[config.mk]
export PLATFORM = asap7
export DESIGN_NAME = struct_field_serializer
export DESIGN_NICKNAME = d
export VERILOG_FILES = /design/src/rtl/struct_field_serializer.sv
export SDC_FILE = /design/constraint.sdc
export NUM_CORES = 1
export LEC_CHECK = 0
export ABC_AREA = 1
export BUFFER_PORTS_ARGS = -buffer_cell BUFx2_ASAP7_75t_R
export CORE_UTILIZATION = 60
export CORNER = TC
export CTS_CLUSTER_DIAMETER = 5
export DETAILED_ROUTE_END_ITERATION = 12
export PLACE_DENSITY_LB_ADDON = 0.25
export SLEW_MARGIN = 20
export SYNTH_ARGS = -nofsm -noshare
export SYNTH_HDL_FRONTEND = slang
export SYNTH_SLANG_ARGS = --single-unit
[constraint.sdc]
# times in ps, capacitances in fF
create_clock -name clk -period 475 [get_ports clk]
set_clock_uncertainty 15 [all_clocks]
set_input_delay 0 -clock clk [delete_from_list [all_inputs] [get_ports clk]]
set_output_delay 0 -clock clk [all_outputs]
set_load 5 [all_outputs]
[src/rtl/struct_field_serializer.sv]
// struct_field_serializer
//   Accepts one packed struct (NUM_FIELDS fields of FIELD_W bits) on a
//   valid/ready input and emits it one field per beat, first-declared field
//   (the MSB slice) first.
//
//   A new struct can be accepted in the same cycle that the last field of
//   the previous struct handshakes. This gives back-to-back operation with
//   no bubble. A running count of fully emitted structs is kept. The count
//   wraps silently.
//
// Ports
//   clk, rst_n    clock; asynchronous active-low reset
//   in_valid      in_struct is valid
//   in_ready      serializer can accept in_struct this cycle
//   in_struct     packed struct; field 0 occupies [W*N-1 -: W]
//   out_valid     out_data is valid
//   out_ready     downstream accepts the beat
//   out_data      current field value
//   out_idx       index of the current field
//   out_last      current beat carries field NUM_FIELDS-1
//   struct_count  number of structs whose last field handshook
module struct_field_serializer #(
  parameter int FIELD_W    = 32,
  parameter int NUM_FIELDS = 2,
  parameter int COUNT_W    = 16,
  localparam int IDX_W     = (NUM_FIELDS > 1) ? $clog2(NUM_FIELDS) : 1,
  localparam int STRUCT_W  = FIELD_W * NUM_FIELDS
) (
  input  logic                clk,
  input  logic                rst_n,
  input  logic                in_valid,
  output logic                in_ready,
  input  logic [STRUCT_W-1:0] in_struct,
  output logic                out_valid,
  input  logic                out_ready,
  output logic [FIELD_W-1:0]  out_data,
  output logic [IDX_W-1:0]    out_idx,
  output logic                out_last,
  output logic [COUNT_W-1:0]  struct_count
);

  typedef enum logic {IDLE, SEND} state_t;

  localparam logic [IDX_W-1:0] LAST_IDX = IDX_W'(NUM_FIELDS - 1);
  localparam logic             ONE_FLD  = (NUM_FIELDS == 1);

  state_t              state;
  // Held struct, shifted left by one field per beat. The field on the wire
  // is therefore always the top slice. Emptied lanes fill with zeros.
  logic [STRUCT_W-1:0] held;
  logic                fire_out;
  logic                accept;

  assign out_data = held[STRUCT_W-1 -: FIELD_W];
  assign fire_out = out_valid & out_ready;
  // in_ready depends only on state and out_ready. There is no path from in_valid.
  assign in_ready = (state == IDLE) | (fire_out & out_last);
  assign accept   = in_valid & in_ready;

  always_ff @(posedge clk or negedge rst_n) begin
    if (!rst_n) begin
      state        <= IDLE;
      held         <= '0;
      out_valid    <= 1'b0;
      out_idx      <= '0;
      out_last     <= 1'b0;
      struct_count <= '0;
    end else begin
      case (state)
        IDLE: begin
          if (accept) begin
            held      <= in_struct;
            out_idx   <= '0;
            out_last  <= ONE_FLD;
            out_valid <= 1'b1;
            state     <= SEND;
          end
        end
        SEND: begin
          if (fire_out) begin
            if (!out_last) begin
              held     <= held << FIELD_W;
              out_idx  <= out_idx + IDX_W'(1);
              out_last <= ((out_idx + IDX_W'(1)) == LAST_IDX);
            end else begin
              struct_count <= struct_count + COUNT_W'(1);
              if (accept) begin
                // Reload on the last beat keeps the stream gap-free.
                held     <= in_struct;
                out_idx  <= '0;
                out_last <= ONE_FLD;
              end else begin
                held      <= '0;
                out_idx   <= '0;
                out_last  <= 1'b0;
                out_valid <= 1'b0;
                state     <= IDLE;
              end
            end
          end
        end
        default: state <= IDLE;
      endcase
    end
  end

endmodule

==> results of run 1 <==
stage by stage:
step                      utilization [%]  power [uW]
after floorplan                         -       125.2
after global placement              71.04       140.0
after detailed placement            71.04       140.0
after CTS                           82.03       258.4
after global routing                93.29       285.1
final                               93.29       279.6
area by class of cell:
cell class | instances | area [um^2]
clock inverter | 7 | 0.9477
fill | 259 | 7.217
tap | 76 | 2.216
inverter | 88 | 4.024
sequential | 83 | 31.46
tie | 83 | 3.630
multi-input combinational | 226 | 26.00
timing repair buffer | 429 | 31.33
clock buffer | 9 | 0.6561
timing repair:
action                                 CTS  global route
endpoints found under the hold margin  123           122
hold buffers                           140           166
setup buffers                            0             0
report_power, final:
group          total, uW  leakage (uW)  internal [uW]  switching, uW
Clock                117       0.00155           29.0           88.2
Sequential           115        0.0121            115              0
Combinational       47.0        0.0756           25.8           21.1
Total                280        0.0893            170            109
sequential cells by signal, indices dropped and copies added, names as in the netlist:
name          count
held             64
struct_count     16
out_valid         1
out_last          1
state             1
synth_stat cells, drive strengths merged:
master / n
AND2: 4
AND3: 37
AND4: 2
AO21: 6
AO22: 31
AOI21: 4
AOI22: 31
BUF: 60
DFFASRHQN: 83
INV: 88
NAND2: 42
NAND3: 3
NOR2: 15
NOR3: 3
OA21: 2
OAI21: 32
OAI22: 1
OR3: 2
TIEHI: 1
XOR2: 11
final timing paths:
kind	from	endpoint	slack (ps)	cells past startpoint
setup reg to reg	state$_DFF_PN0_	out_valid$_DFFE_PN0P_	31	6
min in group clk	in_struct[8]	held[8]$_DFFE_PN0P_	0.8	7
hold / removal	rst_n	held[56]$_DFFE_PN0P_	0.6	6
hold reg to reg	struct_count[14]$_DFFE_PN0P_	struct_count[14]$_DFFE_PN0P_	57	1
max in group asynchronous	rst_n	struct_count[2]$_DFFE_PN0P_	375	5
setup / recovery	state$_DFF_PN0_	out_valid$_DFFE_PN0P_	31	6
kinds of logic after synthesis:
| group | after synthesis |
|---|---|
| flops | 83 |
| simple gates | 108 |
| buf+inv | 148 |
| xor+xnor | 11 |
| other cells | 1 |
| compound gates | 107 |
worst min-delay path, delay by kind of cell:
kind,cells,cell delay (ps)
buffers and inverters,6,129
per-layer routing:
layer  GRT usage (%)  vias up  wire length (um)
M3             23.91      844              1159
M1                 -     2288                 -
M4             2.737      120               317
M7                 0        -                 0
M5             4.606        0               109
M6                 0        0                 0
M2             24.01     3324               580
==> impl_metrics.py, run 1 <==
metrics = {
    "status": {
        "status": "finished, final reports clean",
    },
    "worst_setup_path": {
        "arrival_ps": 485,
        "critPathRequiredTime_ps": 515,
        "timing.critical_path.buf_inv": 2,
        "startpoint_type": "register",
        "crit_type": "reg -> reg",
        "crit_fanout": 64,
        "cp_top_family": "compound AO/OA/AOI/OAI gates",
        "max_stage_delay_ps": 97,
        "crit_path_end_kind": "register",
        "cp_cell_sequence": "AO21x2 > AND2x4 > INVx4 > OA21x2 > AO21x1 > BUFx2",
        "cp_slowest_cell": "DFFASRHQNx1",
    },
    "sta": {
        "final.setup.tns_ps": 0,
        "period_share_pct": 93.49,
        "finalWorstSetupSlack_ps": 30.91,
        "fmax_mhz": 2252,
        "rsz0062_at_grt": "no",
        "period_needed_ps": 444.1,
        "setup_violations": 0,
        "hold_violations": 0,
        "worst_slew_pin_slew_ps": 232.1,
        "finalMaxSlewViolations": 0,
        "whs_ps": 0.5616,
        "slew_headroom_pct": 27.47,
    },
    "layout": {
        "fin_area_um2": 100.3,
        "antenna_cells": 0,
        "layout_common_cells": "BUFx2 (434), INVx1 (83), DFFASRHQNx1 (83), TIEHIx1 (83), NAND2x1 (41)",
        "final_nets": 988,
        "synthToLayoutAreaGrowth_pct": 50.06,
        "drive_above_1_share_pct": 54.27,
        "layoutNonFillerInstCount": 1001,
        "layout_commonest_cell": "BUFx2",
    },
    "clocking": {
        "tritoncts": "built",
        "cts_max_path_buffers": 2,
        "cts_buffers": 9,
        "clock_sinks": 83,
        "clk_pin_slew_worst_paths_ps": 57,
        "cts_root_buffer": "BUFx2",
        "cts.repair.resized": 0,
        "htreeDepth": 3,
        "clkLatencyLatePin_ps": 75,
    },
    "synthesis": {
        "ys_types": 31,
        "synth_comb_area_leader": "compound AO/OA/AOI/OAI gates",
        "yosys_warnings": 1,
        "synth_area_leaders": "DFFASRHQNx1 (47%), AO22x2 (6.8%), AOI22x1 (6.8%), OAI21x1 (5.6%), INVx1 (5.4%)",
        "netlist_area_um2": 66.82,
        "synth-simple-area-share_pct": 15.10,
        "ys_ff_latch": 83,
        "synthCells": 458,
        "synth_compound_area_share_pct": 21.17,
        "yosys.area.top_type": "DFFASRHQNx1",
        "synth_xor_area_share_pct": 2.640,
        "seq_area_frac_synth_pct": 47.09,
        "syn_avg_cell_area_um2": 0.1459,
        "synth_adder_area_share_pct": 0,
        "synth_top_area_share_pct": 47.09,
    },
    "global_route": {
        "grt-ovfl-total": 0,
        "grt_pass1_vias": 5155,
        "grt_max_degree": 65,
        "grt_use_total_pct": 11.28,
        "grt_pass1_wl_mm": 2.359,
    },
    "placed_design": {
        "hpwl_um": 899,
        "dpl-instance-area_um2": 76.36,
        "place_congestion": 0.5396,
        "place_inst": 679,
        "pre_cts_ws_ps": 109.1,
        "port_buffers": 119,
    },
    "route": {
        "via_per_inst": 6.569,
        "drt-total-wl_mm": 2.166,
        "wl_per_cell_um": 2.164,
        "drc": 0,
        "vias": 6576,
        "dr.first_iter.drc_count": 156,
        "drtAntennaViolNets": 0,
        "drt_pass1_iterations": 4,
    },
    "floorplanning": {
        "rows": 38,
        "die_w_um": 12.55,
        "floorplan.initialDensity_pct": 62.17,
        "io_pins": 120,
        "fp.dieH_um": 12.55,
        "core_area_um2": 107.5,
        "die_area_um2": 157.6,
    },
    "power": {
        "ir_drop_mv": 1.732,
        "p_per_area_nw_per_um2": 2789,
        "p_leak_uw": 0.08927,
    },
    "min_path": {
        "hp-class": "in -> async",
    },
    "flow_run": {
        "maxCapViolCount": 0,
    },
}
Power figures use the tool's default switching activity.
==> run 2, diff against run 1 <==
--- a/config.mk
+++ b/config.mk
@@ -11,6 +11,7 @@
 export CORNER = TC
 export CTS_CLUSTER_DIAMETER = 5
 export DETAILED_ROUTE_END_ITERATION = 12
+export GPL_TIMING_DRIVEN = 0
 export PLACE_DENSITY_LB_ADDON = 0.25
 export SLEW_MARGIN = 20
 export SYNTH_ARGS = -nofsm -noshare
==> impl_metrics.py, run 2 (same netlist as run 1, synthesis figures left out) <==
metrics = {
    "layout": {
        "layout_commonest_cell": "BUFx2",
        "nFillCells": 119,
        "regArea_um2": 31.46,
        "final_nets": 1038,
        "antenna_cells": 0,
        "layout_common_cells": "BUFx2 (475), INVx1 (83), DFFASRHQNx1 (83), TIEHIx1 (83), NAND2x1 (41)",
        "largest_register": "held",
        "drive_above_1_share_pct": 56.57,
        "reg_top3": "held (64), struct_count (16)",
        "utilization_pct": 97.86,
        "multi_input_area_um2": 26.00,
        "largest_reg_flops": 64,
        "synthToLayoutAreaGrowth_pct": 57.41,
    },
    "worst_setup_path": {
        "crit_path_start": "out_valid$_DFFE_PN0P_",
        "ff2ff_setup_slack_ps": 148,
        "rr_endpoint": "held[39]$_DFFE_PN0P_",
        "crit_fanout": 10,
        "r2r-start": "out_valid$_DFFE_PN0P_",
        "startpoint_type": "register",
        "max_stage_delay_ps": 85,
        "endpoint": "held[39]$_DFFE_PN0P_",
        "critPathRequiredTime_ps": 517,
        "reg2regPathDepth": 8,
        "crit_type": "reg -> reg",
        "arrival_ps": 369,
        "cp_slowest_cell": "DFFASRHQNx1",
        "cp_cell_sequence": "NOR2x2 > AO21x1 > BUFx6f > AO21x2 > INVx6 > BUFx12f > OAI21x1 > BUFx2",
        "crit_path_end_kind": "register",
    },
    "sta": {
        "slew_headroom_pct": 73.01,
        "final.setup.tns_ps": 0,
        "rsz0062_at_grt": "no",
        "hold_violations": 1,
        "period_needed_ps": 327.0,
        "setup_violations": 0,
        "period_share_pct": 68.85,
        "fmax_mhz": 3058,
        "finalWorstSetupSlack_ps": 148.0,
        "finalMaxSlewViolations": 0,
        "worst_slew_pin_slew_ps": 86.37,
        "whs_ps": -1.941,
    },
    "status": {
        "violations": "hold timing",
        "status": "finished with violations",
    },
    "power": {
        "p_sw_uw": 98.87,
        "power_frac_seq_pct": 39.7,
        "ir_drop_mv": 1.973,
        "p_leak_uw": 0.1007,
        "p_int_uw": 191.9,
        "combPwrFrac_pct": 16.6,
        "netSwitchingFraction_pct": 33.99,
        "p_per_area_nw_per_um2": 2765,
        "clockPowerShare_pct": 43.7,
    },
    "floorplanning": {
        "rows": 38,
        "fp.dieH_um": 12.55,
        "die_w_um": 12.55,
        "core_area_um2": 107.5,
        "floorplan.initialDensity_pct": 62.17,
        "die_area_um2": 157.6,
        "io_pins": 120,
    },
    "clocking": {
        "clkLatencyLatePin_ps": 71,
        "cts_setup_buffers": 0,
        "cts_root_buffer": "BUFx2",
        "cts_buffers": 9,
        "cts_max_path_buffers": 2,
        "cts.repair.resized": 0,
        "clock_sinks": 83,
        "clk_pin_slew_worst_paths_ps": 45,
        "tritoncts": "built",
        "htreeDepth": 3,
    },
    "placed_design": {
        "place_congestion": 0.5340,
        "port_buffers": 119,
        "pre_cts_ws_ps": 193.3,
        "hpwl_mm": 1.012,
    },
    "global_route": {
        "grt_pass1_vias": 5852,
        "grt-ovfl-total": 0,
        "grt_max_degree": 35,
        "grt_use_total_pct": 13.99,
        "grt_pass1_wl_mm": 2.875,
    },
    "route": {
        "drt-total-wl_mm": 2.695,
        "vias": 7492,
        "via_per_inst": 7.135,
        "drc": 0,
        "drt_pass1_iterations": 4,
        "dr.first_iter.drc_count": 143,
        "drtAntennaViolNets": 0,
        "wl_per_cell_um": 2.567,
    },
    "flow_run": {
        "maxCapViolCount": 0,
    },
    "min_path": {
        "hp-class": "in -> reg",
    },
}
## run 2: layer usage
| metal | vias up | track usage [%] | routed length, um |
|---|---|---|---|
| M7 | - | 0 | 0 |
| M4 | 187 | 4.068 | 454 |
| M3 | 1151 | 30.67 | 1428 |
| M2 | 3767 | 28.04 | 642 |
| M6 | 0 | 0 | 0 |
| M1 | 2387 | - | - |
| M5 | 0 | 5.471 | 169 |
## run 2: repair_timing
| item | 4_1_cts | 5_1_grt |
|---|---|---|
| hold buffers | 153 | 145 |
| setup endpoints to repair | 0 | 0 |
| hold endpoints to repair | 156 | 63 |
## run 2: cell type report
type                            count  area share (%)
Sequential cell                    83           29.91
Tap cell                           76           2.107
Buffer                             60           5.032
Tie cell                           83           3.452
Clock buffer                       14           1.358
Timing Repair Buffer              419           29.53
Inverter                           88           3.826
Multi-Input combinational cell    226           24.72
Clock inverter                      1         0.06931
## run 2: metrics by stage
stage	total power, uW	cell area [um^2]	cells
3_5_place_dp	141.5	81.95	737
2_1_floorplan	125.2	70.41	540
5_1_grt	293.6	105.2	1050
4_1_cts	265.3	94.61	905
3_3_place_gp	139.7	81.30	735
6_report	290.9	105.2	1050
## run 2: power groups by stage
stage,Sequential (uW),Clock (uW),Combinational (uW)
2_1_floorplan,120,0,4.93
3_3_place_gp,120,0,19.5
3_5_place_dp,120,0,21.3
4_1_cts,116,117,32.3
5_1_grt,115,129,49.5
6_report,115,127,48.4
## run 2: critical path, delay by kind of cell (launching register included)
kind,cells,cell delay [ps]
buffers and inverters,4,92
AOI/OAI and AO/OA,3,85
DFF,1,85
and+or+nand+nor,1,27
## run 2: how the worst min path moves through the flow
stage | startpoint | to | slack, ps | cells past startpoint
floorplan | rst_n | held[0]$_DFFE_PN0P_ | -36 | 0
global placement | in_struct[42] | held[42]$_DFFE_PN0P_ | 12 | 3
detailed placement | rst_n | held[58]$_DFFE_PN0P_ | -8 | 1
CTS | in_struct[9] | held[9]$_DFFE_PN0P_ | -57 | 3
global route | in_struct[42] | held[42]$_DFFE_PN0P_ | -1 | 7
finish | in_struct[42] | held[42]$_DFFE_PN0P_ | -2 | 7
==> run 3, diff against run 2 <==
--- a/config.mk
+++ b/config.mk
@@ -7,7 +7,7 @@
 export LEC_CHECK = 0
 export ABC_AREA = 1
 export BUFFER_PORTS_ARGS = -buffer_cell BUFx2_ASAP7_75t_R
-export CORE_UTILIZATION = 60
+export CORE_UTILIZATION = 50
 export CORNER = TC
 export CTS_CLUSTER_DIAMETER = 5
 export DETAILED_ROUTE_END_ITERATION = 12
==> constraint.sdc (replaced) <==
# times in ps, capacitances in fF
create_clock -name clk -period 278 [get_ports clk]
set_clock_uncertainty 15 [all_clocks]
set_input_delay 0 -clock clk [delete_from_list [all_inputs] [get_ports clk]]
set_output_delay 0 -clock clk [all_outputs]
set_load 5 [all_outputs]
==> impl_metrics.py, run 3 (same netlist as run 1, synthesis figures left out) <==
metrics = {
    "status": {
        "status": "finished, final reports clean",
    },
    "sta": {
        "whs_ps": 2.761,
        "period_share_pct": 98.08,
        "period_needed_ps": 272.7,
        "setup_violations": 0,
        "worst_slew_pin_slew_ps": 135.6,
        "slew_headroom_pct": 57.63,
        "fmax_mhz": 3667,
        "finalMaxSlewViolations": 0,
        "hold_violations": 0,
        "finalWorstSetupSlack_ps": 5.330,
        "rsz0062_at_grt": "yes",
    },
    "floorplanning": {
        "fp.dieH_um": 13.56,
        "rows": 42,
        "floorplan.initialDensity_pct": 51.23,
        "core_area_um2": 130.4,
        "io_pins": 120,
        "die_area_um2": 183.9,
        "die_w_um": 13.56,
    },
    "layout": {
        "layout_common_cells": "BUFx2 (418), INVx1 (83), DFFASRHQNx1 (83), TIEHIx1 (83), NAND2x1 (41)",
        "largest_register": "held",
        "regArea_um2": 31.46,
        "final_nets": 1004,
        "largest_reg_flops": 64,
        "layout_commonest_cell": "BUFx2",
        "antenna_cells": 0,
        "nFillCells": 606,
        "reg_top3": "held (64), struct_count (16)",
        "drive_above_1_share_pct": 55.11,
        "synthToLayoutAreaGrowth_pct": 55.31,
        "multi_input_area_um2": 26.05,
        "utilization_pct": 79.57,
    },
    "clocking": {
        "clock_sinks": 83,
        "cts_max_path_buffers": 2,
        "tritoncts": "built",
        "clkLatencyLatePin_ps": 64,
        "htreeDepth": 3,
        "cts_root_buffer": "BUFx4",
        "cts_buffers": 9,
        "clk_pin_slew_worst_paths_ps": 26,
    },
    "route": {
        "drc": 0,
        "drt_pass1_iterations": 3,
        "drt-total-wl_mm": 1.695,
        "dr.first_iter.drc_count": 83,
        "via_per_inst": 5.858,
        "vias": 5999,
        "wl_per_cell_um": 1.655,
        "drtAntennaViolNets": 0,
    },
    "worst_setup_path": {
        "crit_path_start": "out_valid$_DFFE_PN0P_",
        "crit_type": "reg -> reg",
        "reg2regPathDepth": 6,
        "rr_endpoint": "held[1]$_DFFE_PN0P_",
        "arrival_ps": 303,
        "crit_path_end_kind": "register",
        "ff2ff_setup_slack_ps": 5,
        "crit_fanout": 10,
        "endpoint": "held[1]$_DFFE_PN0P_",
        "r2r-start": "out_valid$_DFFE_PN0P_",
        "cp_cell_sequence": "INVx3 > AO21x2 > AND2x4 > INVx4 > BUFx3 > AO22x2",
        "critPathRequiredTime_ps": 309,
        "startpoint_type": "register",
        "max_stage_delay_ps": 75,
        "cp_slowest_cell": "DFFASRHQNx1",
    },
    "min_path": {
        "min-delay-start": "in_struct[9]",
        "hp-class": "in -> reg",
    },
    "placed_design": {
        "hpwl_mm": 1.025,
        "place_congestion": 0.5339,
        "port_buffers": 119,
        "pre_cts_ws_ps": -6.920,
    },
    "power": {
        "netSwitchingFraction_pct": 30.08,
        "clockPowerShare_pct": 43.7,
        "p_leak_uw": 0.09523,
        "ir_drop_mv": 2.465,
        "p_per_area_nw_per_um2": 4947,
        "combPwrFrac_pct": 17.7,
        "power_frac_seq_pct": 38.7,
        "p_int_uw": 358.9,
        "p_sw_uw": 154.4,
    },
    "global_route": {
        "grt_pass1_wl_mm": 2.423,
        "grt_pass1_vias": 5356,
        "grt-ovfl-total": 0,
        "grt_use_total_pct": 10.43,
        "grt_max_degree": 32,
    },
    "flow_run": {
        "maxCapViolCount": 0,
    },
}
## run 3: cell types whose count changed in the layout (fill, tap and decap cells not counted), sizes merged
cell	previous run	this run
BUF	493	459
## run 3: final cells by class
| class | count | area share, % |
|---|---|---|
| flip-flops and latches | 83 | 30.32 |
| repair buffers | 386 | 27.85 |
| multi-input cells | 226 | 25.11 |
| plain buffers | 59 | 5.367 |
| inverters | 88 | 3.878 |
| tie cells | 83 | 3.498 |
| well taps | 84 | 2.360 |
| clock buffers | 14 | 1.559 |
| clock inverters | 1 | 0.07024 |
## run 3: what timing repair did
action,CTS,global route
pin swaps,2,3
endpoints found under the setup margin,30,62
gates cloned,0,1
hold endpoints to repair,124,59
setup buffers,2,4
hold buffers,154,104
gates resized for setup,1,18
## run 3: metrics by stage
stage          setup TNS (ps)  total power, uW  instances  area, um^2
6_report                    0            513.4       1024       103.8
5_1_grt                -5.827            529.3       1024       103.8
4_1_cts                     0            489.7        916       95.35
3_5_place_dp           -94.16            242.1        745       82.19
3_3_place_gp           -14.48            239.1        743       81.53
2_1_floorplan               0            213.8        540       70.41
## run 3: per-layer routing
layer | part of all wire [%] | routed length [um] | track usage [%]
M2 | 33 | 562 | 21.78
M3 | 53 | 906 | 21.72
M4 | 8.1 | 137 | 2.966
M5 | 5.2 | 88 | 4.731
M6 | 0 | 0 | 0
M7 | 0 | 0 | 0
## run 3: power groups by stage
stage / combinational, uW / sequential [uW] / clock [uW]
floorplan: 8.40 / 205 / 0
global placement: 33.5 / 206 / 0
detailed placement: 36.7 / 205 / 0
CTS: 65.5 / 199 / 226
global route: 94.7 / 198 / 236
finish: 90.7 / 199 / 224
## run 3: worst min-delay path by stage
stage / to / slack (ps) / depth (start not counted)
finish: held[9]$_DFFE_PN0P_ / 3 / 6
global placement: held[35]$_DFFE_PN0P_ / 12 / 3
detailed placement: held[49]$_DFFE_PN0P_ / -2 / 1
CTS: held[14]$_DFFE_PN0P_ / -50 / 3
global route: held[15]$_DFFE_PN0P_ / 0.1 / 6
floorplan: held[0]$_DFFE_PN0P_ / -36 / 0
## run 3: critical path, delay by kind of cell, from the launching register on
family / cells / cell delay [ps]
buffers and inverters: 3 / 66
and+or+nand+nor: 1 / 31
AOI/OAI and AO/OA: 2 / 63
DFF: 1 / 75
